**src/rtl/pipe_hazard_ctrl.sv**
```systemverilog
// -----------------------------------------------------------------------------
// pipe_hazard_ctrl
// Central stall/flush controller for a 5-stage pipeline. Drives the enable and
// bubble-insert (flush) controls of the PC, IF/ID, ID/EX, EX/MEM and MEM/WB
// registers. It sequences load-use stalls, taken-branch squashes, multi-cycle
// EX operations and memory wait states. All control outputs are combinational
// from the current state and the inputs, so they act in the same cycle.
//
// Optional feature: define PIPE_MEM_TIMEOUT_EN to add a memory-stall watchdog
// that raises a sticky Mem_Timeout. Without the macro, Mem_Timeout is tied to 0.
//
// Ports:
//   Clk, Rst            clock (rising edge), synchronous active-high reset
//   IDEX_MemRead/Rd     the instruction in EX is a load / its destination
//   IFID_Rs/Rt/UsesRt   source registers of the instruction in ID
//   EX_BranchTaken      the branch in EX resolved taken
//   EX_McStart          the instruction in EX is a multi-cycle op
//   Mem_Req/Mem_Ready   MEM stage access request / completion
//   *_En                pipeline register enables
//   *_Flush             bubble insert, ORed externally into the register reset
//   Mc_Busy             a multi-cycle op is in progress
//   Mem_Timeout         sticky watchdog error
// -----------------------------------------------------------------------------
module pipe_hazard_ctrl #(
  parameter int RW     = 5,
  parameter int MC_LAT = 4,
  parameter int CW     = 3,
  parameter int TW     = 8
) (
  input  logic          Clk,
  input  logic          Rst,
  input  logic          IDEX_MemRead,
  input  logic [RW-1:0] IDEX_Rd,
  input  logic [RW-1:0] IFID_Rs,
  input  logic [RW-1:0] IFID_Rt,
  input  logic          IFID_UsesRt,
  input  logic          EX_BranchTaken,
  input  logic          EX_McStart,
  input  logic          Mem_Req,
  input  logic          Mem_Ready,
  output logic          PC_En,
  output logic          IFID_En,
  output logic          IDEX_En,
  output logic          EXMEM_En,
  output logic          MEMWB_En,
  output logic          IFID_Flush,
  output logic          IDEX_Flush,
  output logic          EXMEM_Flush,
  output logic          MEMWB_Flush,
  output logic          Mc_Busy,
  output logic          Mem_Timeout
);

  // The counter is loaded with MC_LAT-2: the start cycle and the completion
  // cycle together account for two of the MC_LAT cycles of EX occupancy.
  localparam logic [CW-1:0] MC_LOAD = CW'(MC_LAT - 2);

  // Reject parameter sets the counters cannot represent.
  if (MC_LAT < 2 || (2 ** CW) <= (MC_LAT - 2) || TW < 1) begin : g_bad_params
    $error("pipe_hazard_ctrl: illegal MC_LAT/CW/TW combination");
  end

  typedef enum logic {RUN, MC_BUSY} state_t;

  state_t        state_reg, state_next;
  logic [CW-1:0] cnt_reg, cnt_next;
  logic          memstall;
  logic          loaduse;

  assign memstall = Mem_Req & ~Mem_Ready;
  assign loaduse  = IDEX_MemRead & (IDEX_Rd != '0) &
                    ((IDEX_Rd == IFID_Rs) | (IFID_UsesRt & (IDEX_Rd == IFID_Rt)));

  always_ff @(posedge Clk) begin
    if (Rst) begin
      state_reg <= RUN;
      cnt_reg   <= '0;
    end else begin
      state_reg <= state_next;
      cnt_reg   <= cnt_next;
    end
  end

  always_comb begin
    state_next  = state_reg;
    cnt_next    = cnt_reg;
    PC_En       = 1'b1;
    IFID_En     = 1'b1;
    IDEX_En     = 1'b1;
    EXMEM_En    = 1'b1;
    MEMWB_En    = 1'b1;
    IFID_Flush  = 1'b0;
    IDEX_Flush  = 1'b0;
    EXMEM_Flush = 1'b0;
    MEMWB_Flush = 1'b0;

    if (memstall) begin
      // Freeze everything and let a bubble drain into WB. The multi-cycle
      // countdown keeps running so the stall overlaps the EX latency.
      PC_En       = 1'b0;
      IFID_En     = 1'b0;
      IDEX_En     = 1'b0;
      EXMEM_En    = 1'b0;
      MEMWB_En    = 1'b0;
      MEMWB_Flush = 1'b1;
      if (state_reg == MC_BUSY && cnt_reg != '0) begin
        cnt_next = cnt_reg - 1'b1;
      end
    end else if (state_reg == MC_BUSY && cnt_reg != '0) begin
      PC_En       = 1'b0;
      IFID_En     = 1'b0;
      IDEX_En     = 1'b0;
      EXMEM_Flush = 1'b1;
      cnt_next    = cnt_reg - 1'b1;
    end else begin
      // RUN, or the completion cycle of MC_BUSY (which never restarts an op).
      if (EX_BranchTaken) begin
        IFID_Flush = 1'b1;
        IDEX_Flush = 1'b1;
      end else if (state_reg == RUN && EX_McStart) begin
        PC_En       = 1'b0;
        IFID_En     = 1'b0;
        IDEX_En     = 1'b0;
        EXMEM_Flush = 1'b1;
        cnt_next    = MC_LOAD;
        state_next  = MC_BUSY;
      end else if (loaduse) begin
        PC_En      = 1'b0;
        IFID_En    = 1'b0;
        IDEX_Flush = 1'b1;
      end
      if (state_reg == MC_BUSY) begin
        state_next = RUN;
      end
    end

    if (Rst) begin
      PC_En       = 1'b0;
      IFID_En     = 1'b0;
      IDEX_En     = 1'b0;
      EXMEM_En    = 1'b0;
      MEMWB_En    = 1'b0;
      IFID_Flush  = 1'b1;
      IDEX_Flush  = 1'b1;
      EXMEM_Flush = 1'b1;
      MEMWB_Flush = 1'b1;
    end
  end

  assign Mc_Busy = (state_reg == MC_BUSY) & ~Rst;

`ifdef PIPE_MEM_TIMEOUT_EN
  localparam logic [TW-1:0] WD_MAX = '1;

  logic [TW-1:0] wd_reg;
  logic          timeout_reg;

  // Counts consecutive memstall cycles; the error flag is sticky until reset.
  always_ff @(posedge Clk) begin
    if (Rst) begin
      wd_reg      <= '0;
      timeout_reg <= 1'b0;
    end else if (memstall) begin
      if (wd_reg != WD_MAX) begin
        wd_reg <= wd_reg + 1'b1;
      end
      if (wd_reg == WD_MAX - 1'b1) begin
        timeout_reg <= 1'b1;
      end
    end else begin
      wd_reg <= '0;
    end
  end

  assign Mem_Timeout = timeout_reg & ~Rst;
`else
  assign Mem_Timeout = 1'b0;
`endif

endmodule
```
**config.mk**
```make
export PLATFORM = asap7
export DESIGN_NAME = pipe_hazard_ctrl
export DESIGN_NICKNAME = d
export VERILOG_FILES = /design/src/rtl/pipe_hazard_ctrl.sv
export SDC_FILE = /design/constraint.sdc
export NUM_CORES = 1
export LEC_CHECK = 0
export BUFFER_PORTS_ARGS = -buffer_cell BUFx4_ASAP7_75t_R
export CAP_MARGIN = 10
export CORE_MARGIN = 1.2
export CORE_UTILIZATION = 35
export CORNER = BC
export DETAILED_ROUTE_END_ITERATION = 7
export GPL_ROUTABILITY_DRIVEN = 0
export PLACE_DENSITY_LB_ADDON = 0.15
export SLEW_MARGIN = 20
export SYNTH_ARGS = -nofsm -noshare
export SYNTH_HDL_FRONTEND = slang
export SYNTH_SLANG_ARGS = --single-unit
```
**constraint.sdc**
```tcl
# times in ps, capacitances in fF
create_clock -name Clk -period 448 [get_ports Clk]
set_clock_uncertainty 10 [all_clocks]
set_input_delay 89.6 -clock Clk [delete_from_list [all_inputs] [get_ports Clk]]
set_output_delay 89.6 -clock Clk [all_outputs]
set_load 10 [all_outputs]
```
==> impl_metrics.env, run 1 <==
export IMPL_worstHoldPathType="flip-flop to flip-flop"
export IMPL_path_max_fanout=3
export IMPL_cap_violations=0
export IMPL_reg2reg_to="cnt_reg[0]$_SDFFE_PP0P_"
export IMPL_grt_pass1_vias=659
export IMPL_routed_via_density=4.886
export IMPL_yosysUniqueCellTypes=24
export IMPL_grt_usage_pct=3.900
export IMPL_synth_seq_cells=4
export IMPL_timing_rr_start="state_reg$_SDFFE_PP0P_"
export IMPL_layout_drive_gt1_share_pct=62.64
export IMPL_crit_path_start_kind="input pin"
export IMPL_r2r_setup_slack_ps=283
export IMPL_min_from="cnt_reg[2]$_SDFFE_PP0P_"
export IMPL_hold_buffers=0
export IMPL_period_share_pct=70.93
export IMPL_cts_tree="done"
export IMPL_tns_ps=0
export IMPL_yosys_warnings=1
export IMPL_netlist_instances=61
export IMPL_dr_pass1_iters=2
export IMPL_yosys_top_cells_area="XNOR2x2 (25%), DFFHQNx1 (16%), AO21x1 (4.9%)"
export IMPL_io_pins=34
export IMPL_placed_area_um2=10.91
export IMPL_grt_max_degree=10
export IMPL_synth_top_area_share_pct=24.69
export IMPL_fmax_mhz=3147
export IMPL_peakVddDrop_mv=1.270
export IMPL_yosys_area_top_type="XNOR2x2"
export IMPL_syn_nets=84
export IMPL_area_delta_synth_final_pct=55.72
export IMPL_finalNonFillerCells=123
export IMPL_n_antenna_cell=0
export IMPL_cts_root_buffer="BUFx2"
export IMPL_hold_violations=0
export IMPL_place_hpwl_um=143.7
export IMPL_drt_total_wl_um=149
export IMPL_wl_per_cell_um=1.211
export IMPL_die_h_um=6.917
export IMPL_rows=16
export IMPL_largest_reg_flops=3
export IMPL_clk_path_buf_depth=2
export IMPL_leakage_uw=0.007325
export IMPL_grt_ovfl_total=0
export IMPL_slew_headroom_pct=81.60
export IMPL_start_util_pct=37.35
export IMPL_cp_required_ps=348
export IMPL_avgSynthCellArea_um2=0.1171
export IMPL_cts_resized=0
export IMPL_placed_cells=120
export IMPL_h_tree_depth=1
export IMPL_worst_pin_slew_ps=58.87
export IMPL_worst_setup_path_type="input pin to output pin"
export IMPL_clock_sinks=4
export IMPL_cts_setup_buffers=0
export IMPL_cts_buffers=3
export IMPL_drt_iter0_markers=13
export IMPL_powerDensity_nw_per_um2=5855
export IMPL_path_clk_slew_ps=7
export IMPL_design_core_area_um2=19.13
export IMPL_fp_dieW_um=6.917
export IMPL_syn_cell_area_um2=7.144
export IMPL_nets=116
export IMPL_dieArea_um2=47.84
export IMPL_fin_area_um2=11.12
export IMPL_holdPathStages=1
export IMPL_period_needed_ps=317.8
export IMPL_run_status="finished clean"
export IMPL_clock_latency_ps=24
export IMPL_grt_pass1_wl_um=251
export IMPL_setup_viol=0
export IMPL_drtAntennaViolNets=0
export IMPL_slew_violations=0
export IMPL_ys_seq_area_share_pct=16.33
export IMPL_io_buffers=32
export IMPL_end_kind="output pin"
export IMPL_reg2regPathDepth=4
export IMPL_rsz0062_at_grt="no"
export IMPL_drc=0
export IMPL_dr_total_vias=601
export IMPL_min_to="cnt_reg[2]$_SDFFE_PP0P_"
export IMPL_crit_arrival_ps=218
export IMPL_power_uw=65.14
==> metrics by stage <==
step           util, %  setup WS [ps]  hold WS [ps]
6_report         58.16          130.2         26.54
5_1_grt          58.16          126.4         27.78
4_1_cts          58.16          129.9         27.15
3_5_place_dp     57.01          129.8         26.51
3_3_place_gp     57.01          130.4         26.60
2_1_floorplan        -          100.2         24.71
==> critical path, stage by stage <==
cell      delay (ps)
BUFx4             17
XNOR2x2           20
AND5x1            29
AO21x1            15
AOI211x1          15
BUFx4             30
==> worst max path at each step <==
stage	from	end	slack [ps]	depth (start not counted)
final	IDEX_Rd[3]	IFID_En	130	6
after global routing	IDEX_Rd[3]	PC_En	126	6
after CTS	IDEX_Rd[3]	PC_En	130	6
after detailed placement	IDEX_Rd[3]	PC_En	130	6
after global placement	IDEX_Rd[3]	PC_En	130	6
after floorplan	IDEX_Rd[3]	PC_En	100	5
==> cells by family after synthesis <==
| logic type | Yosys count | share of synthesized area (%) |
|---|---|---|
| XOR/XNOR | 11 | 24.69 |
| AO/OA/AOI/OAI | 15 | 24.29 |
| buffers and inverters | 13 | 11.02 |
| AND/OR/NAND/NOR | 17 | 23.06 |
| flip-flops | 4 | 16.33 |
| other | 1 | 0.6122 |
==> Yosys cell counts <==
| library cell | instances |
|---|---|
| XNOR2x2 | 11 |
| INVx1 | 8 |
| AO21x1 | 4 |
| BUFx2 | 4 |
| DFFHQNx1 | 4 |
| NAND2x1 | 3 |
| OA21x2 | 3 |
| AND2x2 | 2 |
| AND3x1 | 2 |
| AND4x1 | 2 |
| AO21x2 | 2 |
| AOI211x1 | 2 |
| NOR2x1 | 2 |
| OR3x1 | 2 |
| AND2x4 | 1 |
| AND3x2 | 1 |
| AND5x1 | 1 |
| AOI21x1 | 1 |
| BUFx6f | 1 |
| OA211x2 | 1 |
| OA22x2 | 1 |
| OAI22x1 | 1 |
| OR5x1 | 1 |
| TIELOx1 | 1 |
==> final cells by class <==
| cell class | instances | area [µm²] |
|---|---|---|
| inverter | 8 | 0.3499 |
| clock buffer | 3 | 0.2187 |
| tie | 1 | 0.04374 |
| multi-input combinational | 43 | 5.147 |
| tap | 32 | 0.9331 |
| sequential | 4 | 1.166 |
| timing repair buffer | 32 | 3.266 |
| fill | 117 | 8.004 |
==> power by group <==
group          switching [µW]  internal [µW]  total [µW]
combinational            17.2           19.2        36.3
clock                    4.77           8.79        13.6
sequential              0.895           14.3        15.2
total                    22.8           42.3        65.1
==> placed cells by master, fill, tap and decap left out <==
master,instances
OAI22x1,1
BUFx2,3
DFFHQNx1,4
INVx1,8
XNOR2x2,11
AND3x2,1
OA211x2,1
AND2x4,1
OA22x2,1
OR5x1,1
NOR2x1,2
AOI211x1,2
AO21x2,2
AOI21x1,1
BUFx4,32
NAND2x1,3
TIELOx1,1
AND2x2,2
AND3x1,2
AO21x1,4
OA21x2,3
AND4x1,2
OR3x1,2
AND5x1,1
==> metal layers <==
metal  part of all wire (%)  vias up  wire length, µm  GRT usage (%)
M7                        0        -                0              0
M6                        0        0                0              0
M1                        -      263                -              -
M4                       13       13               20          2.742
M5                      8.7        0               13          2.375
M2                       36      287               54          6.930
M3                       42       38               62          7.241
Power figures use the tool's default switching activity.
==> run 2, diff against run 1 <==
==> constraint.sdc (replaced) <==
# times in ps, capacitances in fF
create_clock -name Clk -period 270 [get_ports Clk]
set_clock_uncertainty 10 [all_clocks]
set_input_delay 54 -clock Clk [delete_from_list [all_inputs] [get_ports Clk]]
set_output_delay 54 -clock Clk [all_outputs]
set_load 10 [all_outputs]
==> run 2 against run 1 <==
Cell count rose by 0.81%; core utilization rose by 0.46 points; largest power group unchanged; worst hold slack got worse by 0.46 ps; highest routed layer unchanged; critical path type is now flip-flop to output pin; largest cell class unchanged.
==> impl_metrics.env, run 2 (same netlist as run 1, synthesis figures left out) <==
export IMPL_drc=0
export IMPL_crit_family="simple AND/OR/NAND/NOR gates"
export IMPL_grt_pass1_wl_um=249
export IMPL_drt_total_wl_um=146
export IMPL_slew_violations=0
export IMPL_worst_setup_path_type="flip-flop to output pin"
export IMPL_io_pins=34
export IMPL_wl_m4_um=22
export IMPL_peakVddDrop_mv=2.156
export IMPL_hold_violations=0
export IMPL_start_util_pct=37.35
export IMPL_wl_per_cell_um=1.177
export IMPL_path_max_fanout=5
export IMPL_path_clk_slew_ps=7
export IMPL_cts_tree="done"
export IMPL_io_buffers=32
export IMPL_period_needed_ps=251.0
export IMPL_tns_ps=0
export IMPL_cts_buffers=3
export IMPL_slew_headroom_pct=89.64
export IMPL_cp_slowest_cell="DFFHQNx1"
export IMPL_dr_total_vias=604
export IMPL_seqPwrFrac_pct=22.9
export IMPL_h_tree_depth=1
export IMPL_cts_setup_buffers=0
export IMPL_n_antenna_cell=0
export IMPL_cts_resized=0
export IMPL_critical_path_buf_inv_count=1
export IMPL_placed_area_um2=10.99
export IMPL_cp_required_ps=206
export IMPL_combinationalPowerShare_pct=56.2
export IMPL_fin_area_um2=11.21
export IMPL_clkPwrFrac_pct=21.0
export IMPL_period_share_pct=92.97
export IMPL_fp_dieW_um=6.917
export IMPL_place_hpwl_um=140
export IMPL_cp_cell_sequence="AND3x2 > OA22x2 > AND4x1 > AO21x2 > BUFx4"
export IMPL_clock_sinks=4
export IMPL_dr_pass1_iters=2
export IMPL_run_status="finished clean"
export IMPL_cts_root_buffer="BUFx2"
export IMPL_worstHoldPathType="flip-flop to flip-flop"
export IMPL_design_core_area_um2=19.13
export IMPL_rsz0062_at_grt="no"
export IMPL_reg2regPathDepth=4
export IMPL_hold_buffers=0
export IMPL_fill_cells=116
export IMPL_crit_cells=5
export IMPL_setup_viol=0
export IMPL_drtAntennaViolNets=0
export IMPL_powerDensity_nw_per_um2=9680
export IMPL_grt_pass1_vias=639
export IMPL_largest_reg_flops=3
export IMPL_route_m3_wl_um=58
export IMPL_area_delta_synth_final_pct=56.94
export IMPL_rows=16
export IMPL_holdPathStages=1
export IMPL_die_h_um=6.917
export IMPL_layout_commonest_cell="BUFx4"
export IMPL_leakage_uw=0.007454
export IMPL_nets=117
export IMPL_routed_via_density=4.871
export IMPL_max_stage_delay_ps=46
export IMPL_end_kind="output pin"
export IMPL_m2Wirelength_um=50
export IMPL_grt_ovfl_total=0
export IMPL_layout_drive_gt1_share_pct=63.04
export IMPL_clock_latency_ps=25
export IMPL_power_switching_uw=38.06
export IMPL_crit_arrival_ps=187
export IMPL_switching_share_pct=35.07
export IMPL_drt_iter0_markers=4
export IMPL_final_cell_mix="BUFx4 (32), XNOR2x2 (11), INVx1 (8), AO21x1 (4), DFFHQNx1 (4)"
export IMPL_cap_violations=0
export IMPL_internal_power_uw=70.47
export IMPL_power_uw=108.5
export IMPL_grt_max_degree=9
export IMPL_clk_path_buf_depth=2
export IMPL_dieArea_um2=47.84
export IMPL_worst_pin_slew_ps=33.15
export IMPL_crit_path_start_kind="flip-flop"
export IMPL_fmax_mhz=3984
export IMPL_grt_usage_pct=3.989
==> run 2: final cells by class <==
| type | instances | area (µm²) | area share [%] |
|---|---|---|---|
| well taps | 32 | 0.9331 | 8.323 |
| clock buffers | 3 | 0.2187 | 1.951 |
| flip-flops and latches | 4 | 1.166 | 10.40 |
| tie cells | 1 | 0.04374 | 0.3901 |
| repair buffers | 33 | 3.353 | 29.91 |
| inverters | 8 | 0.3499 | 3.121 |
| multi-input cells | 43 | 5.147 | 45.90 |
==> run 2: path summary, 6_finish.rpt <==
path / startpoint / to / slack, ps
setup / recovery: cnt_reg[0]$_SDFFE_PP0P_ / IDEX_Flush / 19
hold / removal: cnt_reg[2]$_SDFFE_PP0P_ / cnt_reg[2]$_SDFFE_PP0P_ / 26
setup reg to reg: state_reg$_SDFFE_PP0P_ / cnt_reg[0]$_SDFFE_PP0P_ / 123
hold reg to reg: cnt_reg[2]$_SDFFE_PP0P_ / cnt_reg[2]$_SDFFE_PP0P_ / 26
==> run 2: power groups by stage <==
stage                     clock, µW  combinational, µW  sequential, µW
after floorplan                   0               41.7            24.9
after global placement            0               61.5            25.2
after detailed placement          0               61.4            25.3
after CTS                      22.9               61.5            24.8
after global routing           24.3               63.2            24.9
final                          22.7               61.0            24.8
==> run 2: per-layer routing <==
layer  global-route usage (%)  part of all wire (%)
M2                      6.930                    34
M4                      2.913                    15
M3                      6.849                    40
M5                      3.254                   9.6
M7                          0                     0
M6                          0                     0
==> run 2: metrics by stage <==
stage | hold WS (ps) | utilization [%] | cells | setup slack (ps)
floorplan | 24.71 | - | 61 | -2.211
global placement | 25.59 | 57.47 | 121 | 23.92
detailed placement | 26.21 | 57.47 | 121 | 23.17
CTS | 26.42 | 58.61 | 124 | 19.00
global route | 28.59 | 58.61 | 124 | 14.09
finish | 26.09 | 58.61 | 124 | 18.99
==> run 3, diff against run 2 <==
--- a/config.mk
+++ b/config.mk
@@ -5,10 +5,11 @@
 export SDC_FILE = /design/constraint.sdc
 export NUM_CORES = 1
 export LEC_CHECK = 0
+export ABC_AREA = 1
 export BUFFER_PORTS_ARGS = -buffer_cell BUFx4_ASAP7_75t_R
 export CAP_MARGIN = 10
 export CORE_MARGIN = 1.2
-export CORE_UTILIZATION = 35
+export CORE_UTILIZATION = 40
 export CORNER = BC
 export DETAILED_ROUTE_END_ITERATION = 7
 export GPL_ROUTABILITY_DRIVEN = 0
==> run 3 against run 2 <==
Combinational power grew 5.6%; sequential cell count is the same; sequential power is essentially flat; register-to-register slack lost 9.6 ps; power grew 3.5%; area after synthesis grew 6.3%; non-clock buffer count shrank 1; critical path type unchanged; critical endpoint is now IFID_En; largest power group unchanged; highest routed layer unchanged.
==> impl_metrics.env, run 3 <==
export IMPL_m2Wirelength_um=45
export IMPL_finalNonFillerCells=125
export IMPL_cts_tree="done"
export IMPL_clk_path_buf_depth=2
export IMPL_drt_total_wl_um=145
export IMPL_tns_ps=0
export IMPL_yosys_warnings=1
export IMPL_period_share_pct=93.16
export IMPL_layout_drive_gt1_share_pct=58.95
export IMPL_nets=120
export IMPL_netlist_instances=63
export IMPL_dr_total_vias=570
export IMPL_drc=0
export IMPL_place_ws_ps=24.77
export IMPL_wl_m4_um=21
export IMPL_io_pins=34
export IMPL_path_clk_slew_ps=7
export IMPL_synth_compound_area_share_pct=16.89
export IMPL_synth_top_area_share_pct=15.36
export IMPL_synth_adder_area_share_pct=0
export IMPL_worst_setup_path_type="flip-flop to output pin"
export IMPL_worstHoldPathType="input pin to flip-flop"
export IMPL_grt_ovfl_total=0
export IMPL_clock_latency_ps=25
export IMPL_place_hpwl_um=142.2
export IMPL_yosys_top_cells_area="DFFHQNx1 (15%), XOR2x1 (14%), NAND2x2 (9.6%)"
export IMPL_rsz0062_at_grt="no"
export IMPL_grt_max_degree=7
export IMPL_run_status="finished clean"
export IMPL_powerDensity_nw_per_um2=9568
export IMPL_route_m3_wl_um=60
export IMPL_start_util_pct=43.97
export IMPL_placed_cells=122
export IMPL_ys_flop_type="DFFHQNx1"
export IMPL_clock_sinks=4
export IMPL_syn_cell_area_um2=7.596
export IMPL_cts_setup_buffers=0
export IMPL_cp_required_ps=206
export IMPL_peakVddDrop_mv=2.459
export IMPL_dr_pass1_iters=2
export IMPL_slew_violations=0
export IMPL_slew_headroom_pct=88.38
export IMPL_fmax_mhz=3976
export IMPL_syn_nets=86
export IMPL_h_tree_depth=1
export IMPL_synthTopCellsByCount="NOR2x1 (7), INVx1 (6), XOR2x1 (6)"
export IMPL_hold_buffers=0
export IMPL_grt_pass1_wl_um=249
export IMPL_largest_reg_flops=3
export IMPL_drt_iter0_markers=4
export IMPL_setup_viol=0
export IMPL_layout_commonest_cell="BUFx4"
export IMPL_yosys_area_top_type="DFFHQNx1"
export IMPL_routed_via_density=4.560
export IMPL_fp_dieW_um=6.757
export IMPL_crit_path_start_kind="flip-flop"
export IMPL_die_h_um=6.757
export IMPL_wl_per_cell_um=1.160
export IMPL_design_core_area_um2=17.28
export IMPL_async_flop_share_pct=0
export IMPL_grt_pass1_vias=639
export IMPL_synth_comb_area_leader="simple AND/OR/NAND/NOR gates"
export IMPL_hold_violations=0
export IMPL_worst_slack_ps=18.47
export IMPL_drtAntennaViolNets=0
export IMPL_final_cell_mix="BUFx4 (32), NOR2x1 (7), INVx1 (6), XOR2x1 (6), NAND2x2 (5)"
export IMPL_n_antenna_cell=0
export IMPL_yosys_area_share_simple_pct=35.12
export IMPL_period_needed_ps=251.5
export IMPL_yosysUniqueCellTypes=24
export IMPL_synth_seq_cells=4
export IMPL_cts_resized=0
export IMPL_rows=15
export IMPL_io_buffers=32
export IMPL_area_delta_synth_final_pct=54.51
export IMPL_ys_seq_area_share_pct=15.36
export IMPL_end_kind="output pin"
export IMPL_crit_arrival_ps=188
export IMPL_leakage_uw=0.007899
export IMPL_synth_most_common_cell="NOR2x1"
export IMPL_synth_xor_area_share_pct=22.26
export IMPL_worst_pin_slew_ps=37.18
export IMPL_path_max_fanout=4
export IMPL_dieArea_um2=45.66
export IMPL_cts_buffers=3
export IMPL_cts_root_buffer="BUFx2"
export IMPL_avgSynthCellArea_um2=0.1206
export IMPL_grt_usage_pct=4.381
export IMPL_cap_violations=0
-- run 3: cell count changes in the layout (fill, tap and decap cells not counted), moves of 3 or more --
cell,previous run,this run
OAI21x1,0,3
XNOR2x2,11,1
NAND3x1,0,3
XOR2x1,0,6
XOR2x2,0,3
NOR2x1,2,7
NAND2x2,0,5
-- run 3: cell type report --
type                            count  area (µm²)
Fill cell                         113       5.540
Clock buffer                        3      0.2187
Tie cell                            1     0.04374
Sequential cell                     4       1.166
Tap cell                           30      0.8748
Inverter                           10      0.5249
Timing Repair Buffer               32       3.266
Multi-Input combinational cell     45       5.642
-- run 3: layer usage --
metal  track usage [%]  share of wire (%)
M2               7.479                 31
M3               8.443                 41
M4               2.209                 14
M5               3.557                 12
M6                   0                  0
M7                   0                  0
-- run 3: logic make-up (layout without fill, tap and decap cells) --
family | after synthesis | count (layout)
buf+inv | 13 | 45
compound gates | 12 | 12
other cells | 1 | 1
simple gates | 23 | 23
flops | 4 | 4
xor+xnor | 10 | 10
-- run 3: final timing paths --
kind / cells past startpoint / end / startpoint / slack (ps)
hold / removal: 2 / cnt_reg[1]$_SDFFE_PP0P_ / Rst / 33
setup / recovery: 7 / IFID_En / cnt_reg[0]$_SDFFE_PP0P_ / 18
setup reg to reg: 6 / cnt_reg[2]$_SDFFE_PP0P_ / state_reg$_SDFFE_PP0P_ / 113
hold reg to reg: 2 / cnt_reg[2]$_SDFFE_PP0P_ / cnt_reg[2]$_SDFFE_PP0P_ / 34
-- run 3: per-stage QoR --
| step | cell area (µm²) | total power [µW] | hold slack (ps) | utilization, % |
|---|---|---|---|---|
| 3_3_place_gp | 11.52 | 89.79 | 32.40 | 66.67 |
| 3_5_place_dp | 11.52 | 90.08 | 33.66 | 66.67 |
| 2_1_floorplan | 7.596 | 67.86 | 31.48 | - |
| 5_1_grt | 11.74 | 116.4 | 32.71 | 67.93 |
| 6_report | 11.74 | 112.3 | 33.34 | 67.93 |
| 4_1_cts | 11.74 | 113.2 | 33.16 | 67.93 |
-- run 3: worst max-delay path: stages, from the launching register on --
cell and delay, ps:
DFFHQNx1 45, AND2x4 19, AO21x2 24, NAND2x2 15, NOR2x2 11, NAND2x2 11, AOI21x1 9, BUFx4 26
-- run 3: report_power, final --
part           switching [µW]  leakage (µW)  internal (µW)
Combinational            34.5       0.00711           29.9
Sequential              0.902      0.000656           23.8
Clock                    8.61      0.000130           14.6
